**src/rtl/dmem_arbiter.sv**
```systemverilog
// rtl/dmem_arbiter.sv - two-port data memory arbiter (core vs debug/loader) with lock fairness
module dmem_arbiter #(
    parameter int unsigned MAX_LOCK = 8
) (
    input  logic        Clk,
    input  logic        Reset,
    input  logic        c_req,
    input  logic        c_we,
    input  logic [63:0] c_addr,
    input  logic [63:0] c_wdata,
    output logic        c_gnt,
    output logic        c_rvalid,
    output logic        c_stall,
    input  logic        d_req,
    input  logic        d_we,
    input  logic [63:0] d_addr,
    input  logic [63:0] d_wdata,
    input  logic        d_lock,
    output logic        d_gnt,
    output logic        d_rvalid,
    output logic [63:0] rdata,
    output logic [63:0] mem_addr,
    output logic [63:0] mem_wdata,
    output logic        mem_wr,
    input  logic [63:0] mem_rdata
);

    localparam logic [7:0] LOCK_LIMIT = 8'(MAX_LOCK);

    logic       last_owner_q, last_owner_d;
    logic       rd_pend_valid_q, rd_pend_valid_d;
    logic       rd_pend_owner_q, rd_pend_owner_d;
    logic [7:0] lock_cnt_q, lock_cnt_d;
    logic       c_win, d_win;

    // Grants are suppressed while Reset is held so nothing reaches memory.
    always_comb begin
        c_win = 1'b0;
        d_win = 1'b0;
        if (Reset) begin
            if (c_req && d_req) begin
                if (d_lock) begin
                    if (lock_cnt_q < LOCK_LIMIT) d_win = 1'b1;
                    else                         c_win = 1'b1;
                end else if (last_owner_q) begin
                    c_win = 1'b1;
                end else begin
                    d_win = 1'b1;
                end
            end else if (c_req) begin
                c_win = 1'b1;
            end else if (d_req) begin
                d_win = 1'b1;
            end
        end
    end

    always_comb begin
        c_gnt     = c_win;
        d_gnt     = d_win;
        c_stall   = c_req & ~c_win;
        mem_addr  = d_win ? d_addr  : c_addr;
        mem_wdata = d_win ? d_wdata : c_wdata;
        mem_wr    = (c_win & c_we) | (d_win & d_we);
        rdata     = mem_rdata;
        c_rvalid  = rd_pend_valid_q & ~rd_pend_owner_q;
        d_rvalid  = rd_pend_valid_q &  rd_pend_owner_q;
    end

    always_comb begin
        last_owner_d    = last_owner_q;
        rd_pend_valid_d = 1'b0;
        rd_pend_owner_d = rd_pend_owner_q;
        lock_cnt_d      = lock_cnt_q;
        if (c_win || d_win) begin
            last_owner_d    = d_win;
            rd_pend_valid_d = d_win ? ~d_we : ~c_we;
            rd_pend_owner_d = d_win;
        end
        // The lock budget only runs while debug holds lock against a waiting core.
        if (!d_lock || !c_req || c_win) begin
            lock_cnt_d = 8'd0;
        end else if (d_win) begin
            lock_cnt_d = lock_cnt_q + 8'd1;
        end
    end

    always_ff @(posedge Clk or negedge Reset) begin
        if (!Reset) begin
            last_owner_q    <= 1'b1;
            rd_pend_valid_q <= 1'b0;
            rd_pend_owner_q <= 1'b0;
            lock_cnt_q      <= 8'd0;
        end else begin
            last_owner_q    <= last_owner_d;
            rd_pend_valid_q <= rd_pend_valid_d;
            rd_pend_owner_q <= rd_pend_owner_d;
            lock_cnt_q      <= lock_cnt_d;
        end
    end

endmodule

```
**config.mk**
```make
export PLATFORM = ihp-sg13g2
export DESIGN_NAME = dmem_arbiter
export DESIGN_NICKNAME = d
export VERILOG_FILES = /design/src/rtl/dmem_arbiter.sv
export SDC_FILE = /design/constraint.sdc
export NUM_CORES = 1
export LEC_CHECK = 0
export BUFFER_PORTS_ARGS = -buffer_cell sg13g2_buf_2
export CORE_AREA = 18 18 160 163
export DETAILED_ROUTE_END_ITERATION = 6
export DIE_AREA = 0 0 178 181
export GPL_ROUTABILITY_DRIVEN = 1
export PLACE_DENSITY_LB_ADDON = 0.15
export SLEW_MARGIN = 10
export SYNTH_ARGS = -nofsm -noshare
export SYNTH_HDL_FRONTEND = slang
export SYNTH_SLANG_ARGS = --single-unit
```
**constraint.sdc**
```tcl
create_clock -name Clk -period 1.6 [get_ports Clk]
set_input_delay 0.24 -clock Clk [delete_from_list [all_inputs] [get_ports Clk]]
set_output_delay 0.24 -clock Clk [all_outputs]
set_load 0.02 [all_outputs]
```
Word-level counts from Yosys, hierarchy flattened:

Index checks and enable logic that the tools add are counted.
Widths: inputs -> output; s select.

* $add $sub $neg: 1
* order comparisons: 1
* mux-type cells: 19
* bitwise operators: 10
* reductions and logical operators: 7

Operator list (count)
* $mux 64: 2
* $mux 8: 2
* $mux 1: 15
* $add 8x1->8 const B: 1
* $lt 8x4->1 const B: 1
* $and 1x1->1: 5
* $not 1->1: 4
* $logic_or 1x1->1: 3
* $logic_not 1->1: 2
* $reduce_bool 2->1: 1
* $logic_and 1x1->1: 1
* $or 1x1->1: 1

* register bits: 11
* input port bits: 327
* output and inout bits: 198
* word-level logic and storage cells: 42

Logic depth before layout (Yosys ltp):

Gate-level depths: netlist (run 1).

* depth in word-level cells: 7
* depth in mapped cells: 7
* gate-level depth less buffers: 4

Worst setup path after synthesis (run 1):

No wires, ideal clock.

* kind: reg2out
* start: register lock_cnt_q[3]
* end: output mem_wdata[55]
* arrival: 1.095 ns
* required time: 1.360 ns
* path slack: 0.265 ns
* cell stages (with the launch flop): 8
* cells stage by stage: dfrbpq_1 > or4_1 > or3_1 > buf_2 > nand2_2 > buf_8 > buf_8 > mux2_1

* word-level cells in the longest chain between the ends: 6

Ends and longest elaborated chain
* from (decl): RTL line 33 `logic [7:0] lock_cnt_q, lock_cnt_d;`
* from (signal assigned): RTL line 98 `lock_cnt_q <= lock_cnt_d;`
* $lt 8x4->1: RTL line 43 `if (lock_cnt_q < LOCK_LIMIT) d_win = 1'b1;`
* $mux 1: RTL line 43
* $mux 1: RTL line 42 `if (d_lock) begin`
* $mux 1: RTL line 41 `if (c_req && d_req) begin`
* $mux 1: RTL line 40 `if (Reset) begin`
* via d_gnt: RTL line 19 `output logic d_gnt,`
* $mux 64: RTL line 63 `mem_wdata = d_win ? d_wdata : c_wdata;`
* to (decl): RTL line 23 `output logic [63:0] mem_wdata,`

The timed path passes the listed nets, and every way through them passes these cells.

Final worst setup path (run 1):

* start: register lock_cnt_q[7]
* end: output mem_addr[2]

* word-level cells in the longest chain between the ends: 6

Ends and longest elaborated chain
* $lt 8x4->1: RTL line 43
* $mux 1: RTL line 43
* $mux 1: RTL line 42
* $mux 1: RTL line 41
* $mux 1: RTL line 40
* $mux 64: RTL line 62 `mem_addr = d_win ? d_addr : c_addr;`
* to (decl): RTL line 22 `output logic [63:0] mem_addr,`

No other way between the ends.

==> results of run 1 <==
## cells in the final DEF (no fill, tap or decap), drive strengths merged, types with 2 or more instances in the layout
cell,n
a21oi,4
inv,5
nor3,2
nor2b,2
dfrbpq,11
nand2,5
o21ai,3
mux2,130
and3,7
a21o,5
buf,437
nand2b,3
and2,6
## kinds of logic after synthesis
group / synth area share (%)
and+or+nand+nor: 6.96
buffers and inverters: 19.6
muxes: 57.3
DFF: 13.1
AOI/OAI and AO/OA: 3.09
## how the worst max path moves through the flow
stage	slack, ps	cells past startpoint	to	startpoint
2_1_floorplan	270	7	mem_wdata[55]	lock_cnt_q[3]
3_3_place_gp	30	8	mem_wdata[43]	lock_cnt_q[3]
3_5_place_dp	20	9	mem_addr[38]	d_req
4_1_cts	-9	8	mem_wdata[5]	lock_cnt_q[3]
5_1_grt	-20	8	mem_addr[2]	lock_cnt_q[7]
6_report	70	8	mem_addr[2]	lock_cnt_q[7]
## worst max-delay path, cell delays in order, from the launching register on
cell      delay, ps
dfrbpq_1        180
or4_1           210
or3_1           150
nand2_2          80
buf_8           110
buf_8            80
buf_8            70
mux2_1          180
buf_8            90
## through the flow
stage / total power, uW / cell area (um^2) / hold slack, ps / setup slack (ps)
final: 1710 / 7950 / 268 / 70.8
after global routing: 1780 / 7950 / 281 / -16.4
after CTS: 1630 / 7500 / 272 / -9.32
after detailed placement: 1390 / 7310 / 264 / 21.6
after global placement: 1390 / 7310 / 262 / 25.8
after floorplan: 998 / 4120 / 252 / 265
## metal layers
metal / vias to the layer above / track usage [%]
Metal1: 1600 / -
Metal2: 1443 / 17.8
Metal3: 69 / 15.3
Metal4: 0 / 0.205
Metal5: - / 0
## state kept, by name, indices dropped and copies added (netlist names)
register	flops
lock_cnt_q	8
rd_pend_owner_q	1
last_owner_q	1
rd_pend_valid_q	1
## power breakdown
group | internal (uW) | switching (uW)
combinational | 649 | 464
clock | 140 | 68.7
sequential | 383 | 2.88
## cell type report
class / count / area (um^2) / share of cell area [%]
clock inverter: 1 / 5.44 / 0.0685
multi-input combinational: 170 / 2770 / 34.9
inverter: 4 / 21.8 / 0.274
clock buffer: 3 / 70.8 / 0.891
timing repair buffer: 434 / 4540 / 57.1
sequential: 11 / 539 / 6.78
## what timing repair did
action                                  in CTS  in global routing
gates resized for setup                     17                 35
setup buffers                                1                  3
pin swaps                                    1                  2
endpoints found under the setup margin      57                 96
hold buffers                                 0                  0
==> impl_metrics.py, run 1 <==
metrics = {
    "clock_network": {
        "clkTransAtPathRegs_ps": 30,
        "clk_latency_ps": 120,
        "h-tree-depth": 1,
        "root_buffer": "buf_8",
        "clock_sinks": 11,
        "cts_tree": "done",
        "cts_inserted_buffers": 3,
        "cts_max_path_buffers": 2,
    },
    "setup_path": {
        "reg2reg_depth": 5,
        "crit_path_end_kind": "primary output",
        "r2r_start": "lock_cnt_q[7]",
        "critPathMaxFanout": 6,
        "reg2reg_slack_ps": 390,
        "cp.required_ps": 1360,
        "cp_data_arrival_time_ps": 1290,
        "r2r-end": "lock_cnt_q[3]",
        "crit_type": "reg2out",
        "cp-start-kind": "flop",
    },
    "logic_synthesis": {
        "avgSynthCellArea_um2": 15.5,
        "synth-warning-count": 1,
        "yosysSeqAreaShare_pct": 13.1,
        "yosysTopAreaCell": "mux2_1",
        "yosys-top-cells-area": "mux2_1 57%, dfrbpq_1 13%, buf_1 11%",
        "synth_nets": 592,
        "synthFlopType": "dfrbpq_1",
        "syn_inst": 265,
        "ys_ff_latch": 11,
        "synth.distinct_cells": 20,
        "synth_commonest_cells": "130 x mux2_1, 65 x buf_1, 11 x buf_8, 11 x dfrbpq_1, 7 x and3_1",
        "syn_area_um2": 4120,
        "synth_most_common_cell": "mux2_1",
        "synth_top_area_share_pct": 57.3,
    },
    "drt": {
        "vias_per_cell": 5.00,
        "post_drt_wl_per_cell_um": 36.2,
        "ant_nets": 0,
        "dr_wl_metal4_um": 353,
        "num_vias": 3112,
        "drc": 0,
        "wl_metal3_um": 11700,
        "wl_metal2_um": 10500,
        "drt_wl_total_um": 22600,
        "drt_iter0_drc": 171,
        "first_pass_iters": 4,
        "routed.top_layer": "Metal4",
    },
    "placed_design": {
        "place.port_buffers": 396,
        "placedCellCount": 615,
        "dp_hpwl_um": 20800,
        "gp_congestion": 0.640,
    },
    "power": {
        "worst_ir_drop_vdd_mv": 2.06,
        "p_leak_uw": 0.853,
        "power.density_nw_per_um2": 215,
    },
    "layout": {
        "nFillCells": 1299,
        "postLayoutCoreUtil_pct": 39.1,
        "syn2layout_area_growth_pct": 93.0,
        "antenna_cells": 0,
        "drive_gt1_share_pct": 68.5,
        "final_cells": 623,
        "nNetsFinal": 951,
    },
    "floorplanning": {
        "fp.coreArea_um2": 20300,
        "fp-row-count": 38,
        "die_h_um": 181,
        "num_tap_cells": 0,
        "ios": 525,
        "die_area_um2": 32200,
        "initial_core_util_pct": 20.2,
        "die_x_um": 178,
    },
    "hold_path": {
        "whs_endpoint": "lock_cnt_q[6]",
        "min_from": "lock_cnt_q[6]",
        "min_path_type": "reg2reg",
        "holdPathStages": 1,
    },
    "global_route": {
        "grt_pass1_vias": 3300,
        "grt_max_degree": 9,
        "antenna_found_initial": 0,
        "overflow": 0,
        "grt_pass1_wl_um": 29100,
        "grt_util_all_layers_pct": 8.30,
    },
    "sta": {
        "final.setup.tns_ps": 0,
        "fin_crit_ps": 1530,
        "drv_fanout": 0,
        "fin_crit_sh_pct": 95.6,
        "hold_viol": 0,
        "setup_viol": 0,
        "max_freq_ghz": 0.654,
        "drv_slew": 0,
        "worst_pin_slew_ps": 344,
        "rsz0062_at_grt": "true",
        "slew_headroom_pct": 86.3,
        "fin_skew_ps": 1.83,
    },
    "flow_run": {
        "maxCapViolCount": 0,
    },
    "outcome": {
        "status": "complete, no violations",
    },
}
Power figures use the tool's default switching activity.
==> run 2: changes to the inputs <==
--- a/config.mk
+++ b/config.mk
@@ -6,10 +6,10 @@
 export NUM_CORES = 1
 export LEC_CHECK = 0
 export BUFFER_PORTS_ARGS = -buffer_cell sg13g2_buf_2
-export CORE_AREA = 18 18 160 163
+export CORE_AREA = 18 18 161 164
+export CTS_BUF_LIST = sg13g2_buf_8
 export DETAILED_ROUTE_END_ITERATION = 6
-export DIE_AREA = 0 0 178 181
-export GPL_ROUTABILITY_DRIVEN = 1
+export DIE_AREA = 0 0 179 182
 export PLACE_DENSITY_LB_ADDON = 0.15
 export SLEW_MARGIN = 10
 export SYNTH_ARGS = -nofsm -noshare
==> constraint.sdc (replaced) <==
create_clock -name Clk -period 1.85 [get_ports Clk]
set_input_delay 0.2775 -clock Clk [delete_from_list [all_inputs] [get_ports Clk]]
set_output_delay 0.2775 -clock Clk [all_outputs]
set_load 0.02 [all_outputs]
==> impl_metrics.py, run 2 (synthesized netlist as in run 1, its figures left out) <==
metrics = {
    "clock_network": {
        "cts_hold_buffers": 0,
        "cts_setup_buffers": 0,
        "cts_tree": "done",
        "clock_sinks": 11,
        "clk_latency_ps": 130,
        "cts_inserted_buffers": 3,
        "cts_max_path_buffers": 2,
        "root_buffer": "buf_8",
        "h-tree-depth": 1,
        "clkTransAtPathRegs_ps": 30,
    },
    "drt": {
        "drc": 0,
        "first_pass_iters": 4,
        "wl_metal3_um": 12600,
        "wl_metal2_um": 9820,
        "post_drt_wl_per_cell_um": 37.5,
        "dr_wl_metal4_um": 559,
        "drt_wl_total_um": 23000,
        "vias_per_cell": 5.09,
        "ant_nets": 0,
        "num_vias": 3118,
        "drt_iter0_drc": 159,
    },
    "floorplanning": {
        "die_h_um": 182,
        "fp.coreArea_um2": 20500,
        "die_area_um2": 32600,
        "fp-row-count": 38,
        "ios": 525,
        "die_x_um": 179,
        "initial_core_util_pct": 20.1,
        "num_tap_cells": 0,
    },
    "placed_design": {
        "pre_cts_ws_ps": 60.6,
        "gp_congestion": 0.640,
        "dp_hpwl_um": 21400,
        "place.port_buffers": 396,
    },
    "layout": {
        "largest_reg_flops": 8,
        "layout_common_cells": "404 x buf_2, 130 x mux2_1, 16 x buf_1, 11 x dfrbpq_1, 7 x and3_1",
        "final_common_cell": "buf_2",
        "top_register": "lock_cnt_q",
        "syn2layout_area_growth_pct": 76.5,
        "antenna_cells": 0,
        "nNetsFinal": 941,
        "drive_gt1_share_pct": 67.2,
    },
    "power": {
        "comb_power_share_pct": 62.2,
        "power.density_nw_per_um2": 189,
        "worst_ir_drop_vdd_mv": 5.27,
        "power_uw": 1370,
        "switchingPower_uw": 457,
        "p_leak_uw": 0.888,
        "p_int_uw": 914,
        "p_seq_share_pct": 24.3,
        "p_clk_share_pct": 13.5,
        "p_sw_share_pct": 33.3,
    },
    "sta": {
        "fin_crit_ps": 1790,
        "rsz0062_at_grt": "true",
        "max_freq_ghz": 0.558,
        "setup_viol": 0,
        "fin_worst_hold_slack_ps": 272,
        "setup_ws_ps": 58.9,
        "final.setup.tns_ps": 0,
        "hold_viol": 0,
        "slew_headroom_pct": 87.6,
        "drv_fanout": 0,
        "worst_pin_slew_ps": 311,
        "fin_crit_sh_pct": 96.8,
        "drv_slew": 0,
        "fin_skew_ps": 0.645,
    },
    "global_route": {
        "overflow": 0,
        "grt_pass1_vias": 3311,
        "grt_pass1_wl_um": 29400,
        "grt_max_degree": 9,
        "grt_util_all_layers_pct": 8.39,
        "antenna_found_initial": 0,
    },
    "setup_path": {
        "cp_data_arrival_time_ps": 1510,
        "reg2reg_slack_ps": 680,
        "cp-start-kind": "flop",
        "crit_type": "reg2out",
        "critPathMaxFanout": 8,
        "crit_path_end_kind": "primary output",
        "r2r_start": "lock_cnt_q[3]",
        "r2r-end": "lock_cnt_q[3]",
        "cp.required_ps": 1570,
        "reg2reg_depth": 5,
    },
    "hold_path": {
        "min_path_type": "reg2reg",
        "whs_endpoint": "lock_cnt_q[7]",
        "min_from": "lock_cnt_q[7]",
        "holdPathStages": 1,
    },
    "outcome": {
        "status": "complete, no violations",
    },
    "flow_run": {
        "maxCapViolCount": 0,
    },
}
-- run 2: timing repair --
action | CTS | global route
endpoints found under the setup margin | 17 | 49
endpoints found under the hold margin | 0 | 0
resized for setup | 2 | 4
-- run 2: routing by layer --
layer / track usage [%] / share of wire [%]
Metal3: 16.0 / 55
Metal5: 0 / 0
Metal4: 0.487 / 2.4
Metal2: 17.1 / 43
-- run 2: worst max path at each step --
stage	start	to	slack, ps	cells past startpoint
final	lock_cnt_q[3]	mem_addr[58]	60	7
after global routing	lock_cnt_q[3]	mem_addr[61]	-50	7
after CTS	lock_cnt_q[3]	mem_addr[30]	4	7
after detailed placement	d_lock	mem_wdata[18]	60	8
after global placement	Reset	mem_wdata[2]	100	8
after floorplan	lock_cnt_q[3]	mem_wdata[55]	480	7
-- run 2: final cells by class --
type / count / area, um^2
clock buffers: 3 / 70.8
fillers: 1331 / 13200
repair buffers: 424 / 3860
multi-input cells: 170 / 2770
inverters: 4 / 21.8
flip-flops and latches: 11 / 539
clock inverters: 1 / 5.44
-- run 2: per-stage QoR --
stage               utilization [%]  cells  instance area (um^2)
CTS                            35.4    613                  7260
global placement               35.0    609                  7180
global route                   35.5    613                  7270
floorplan                         -    265                  4120
finish                         35.5    613                  7270
detailed placement             35.0    609                  7180
-- run 2: critical path: stages, from the launching register on --
cell and delay, ps:
dfrbpq_1 170, or4_1 210, or3_1 170, nand2_2 110
buf_1 210, buf_1 210, mux2_1 200, buf_2 100
-- run 2: power groups by stage --
stage               clock, uW  combinational, uW  sequential, uW
CTS                       188                856             334
global placement            0                854             337
finish                    185                854             334
detailed placement          0                853             337
global route              200                904             335
floorplan                   0                527             336
==> run 3: changes to the inputs <==
--- a/config.mk
+++ b/config.mk
@@ -10,7 +10,7 @@
 export CTS_BUF_LIST = sg13g2_buf_8
 export DETAILED_ROUTE_END_ITERATION = 6
 export DIE_AREA = 0 0 179 182
-export PLACE_DENSITY_LB_ADDON = 0.15
+export PLACE_DENSITY = 0.7
 export SLEW_MARGIN = 10
 export SYNTH_ARGS = -nofsm -noshare
 export SYNTH_HDL_FRONTEND = slang
==> impl_metrics.py, run 3 (synthesized netlist as in run 1, its figures left out) <==
metrics = {
    "outcome": {
        "status": "complete, no violations",
    },
    "layout": {
        "syn2layout_area_growth_pct": 79.2,
        "antenna_cells": 0,
        "final_common_cell": "buf_2",
        "layout_common_cells": "406 x buf_2, 130 x mux2_1, 13 x buf_1, 11 x dfrbpq_1, 8 x buf_8",
        "nNetsFinal": 946,
        "top_register": "lock_cnt_q",
        "postLayoutCoreUtil_pct": 36.0,
        "largest_reg_flops": 8,
        "drive_gt1_share_pct": 68.0,
    },
    "drt": {
        "num_vias": 3126,
        "post_drt_wl_per_cell_um": 35.7,
        "drc": 0,
        "ant_nets": 0,
        "vias_per_cell": 5.06,
        "drt_wl_total_um": 22100,
        "first_pass_iters": 4,
        "drt_iter0_drc": 223,
    },
    "clock_network": {
        "cts_inserted_buffers": 3,
        "cts_hold_buffers": 0,
        "root_buffer": "buf_8",
        "cts_max_path_buffers": 2,
        "clock_sinks": 11,
        "cts_tree": "done",
        "clk_latency_ps": 120,
        "clkTransAtPathRegs_ps": 30,
        "h-tree-depth": 1,
    },
    "sta": {
        "fin_skew_ps": 1.16,
        "drv_fanout": 0,
        "worst_pin_slew_ps": 286,
        "rsz0062_at_grt": "false",
        "fin_crit_ps": 1760,
        "fin_worst_hold_slack_ps": 271,
        "drv_slew": 0,
        "max_freq_ghz": 0.568,
        "hold_viol": 0,
        "fin_crit_sh_pct": 95.1,
        "setup_viol": 0,
        "slew_headroom_pct": 88.6,
    },
    "floorplanning": {
        "fp.coreArea_um2": 20500,
        "num_tap_cells": 0,
        "die_area_um2": 32600,
        "die_h_um": 182,
        "die_x_um": 179,
        "initial_core_util_pct": 20.1,
        "ios": 525,
        "fp-row-count": 38,
    },
    "placed_design": {
        "gp_congestion": 0.628,
        "dp_hpwl_um": 20500,
        "place.port_buffers": 396,
    },
    "setup_path": {
        "cp.required_ps": 1570,
        "path_cells": "or4_1, or3_1, nand2_2, buf_4, buf_2, buf_4, mux2_1, buf_2",
        "crit_type": "reg2out",
        "crit_path_end_kind": "primary output",
        "cp_data_arrival_time_ps": 1480,
        "max_stage_delay_ps": 240,
        "crit_path_top_delay_cell": "or4_1",
        "critPathMaxFanout": 8,
        "cp-start-kind": "flop",
    },
    "flow_run": {
        "maxCapViolCount": 0,
    },
    "global_route": {
        "grt_pass1_vias": 3370,
        "grt_util_all_layers_pct": 8.03,
        "grt_pass1_wl_um": 28400,
        "overflow": 0,
        "antenna_found_initial": 0,
        "grt_max_degree": 9,
    },
    "hold_path": {
        "min_path_type": "reg2reg",
    },
    "power": {
        "worst_ir_drop_vdd_mv": 2.65,
        "power.density_nw_per_um2": 187,
        "p_leak_uw": 0.878,
    },
}
-- run 3: critical path: cells and delay by family, from the launching register on --
family                 cells  cell delay [ps]
AND/OR/NAND/NOR            3              550
buffers and inverters      4              460
flip-flops                 1              170
multiplexers               1              170
-- run 3: path summary, 6_finish.rpt --
kind	slack [ps]	startpoint	end	depth (start not counted)
setup / recovery	90	lock_cnt_q[7]	mem_wdata[50]	8
hold / removal	270	lock_cnt_q[6]	lock_cnt_q[6]	1
setup reg to reg	670	lock_cnt_q[7]	rd_pend_owner_q	6
hold reg to reg	270	lock_cnt_q[6]	lock_cnt_q[6]	1
max in group asynchronous	1190	Reset	rd_pend_owner_q	2
min in group asynchronous	380	Reset	lock_cnt_q[1]	1
-- run 3: power breakdown --
group	internal (uW)	switching (uW)	total [uW]
combinational	477	391	868
sequential	331	2.62	334
clock	121	56.8	178
total	929	450	1380
-- run 3: metrics by stage --
step / total power [uW] / setup TNS (ps) / instances / setup slack [ps] / instance area [um^2]
2_1_floorplan: 863 / 0 / 265 / 478 / 4120
3_3_place_gp: 1190 / 0 / 610 / 105 / 7240
3_5_place_dp: 1200 / -213 / 611 / -30.9 / 7250
4_1_cts: 1380 / 0 / 616 / 5.76 / 7340
5_1_grt: 1450 / 0 / 618 / 0.621 / 7380
6_report: 1380 / 0 / 618 / 89.7 / 7380
-- run 3: final cells by class --
cell class                      count  area (um^2)
Multi-Input combinational cell    170         2770
Fill cell                        1353        13100
Clock buffer                        3         70.8
Inverter                            4         21.8
Sequential cell                    11          539
Timing Repair Buffer              429         3970
Clock inverter                      1         5.44
-- run 3: per-layer routing --
metal | track usage, % | wire [um] | vias up
Metal4 | 0.366 | 586 | 0
Metal1 | - | - | 1589
Metal3 | 14.9 | 11700 | 70
Metal2 | 17.0 | 9810 | 1467
Metal5 | 0 | 0 | -
-- run 3: what timing repair did --
action                                  in CTS  in global routing
resized for setup                            2                  5
endpoints found under the setup margin       9                 37
cloned                                       0                  0
setup buffers                                1                  2
pin swaps                                    1                  2
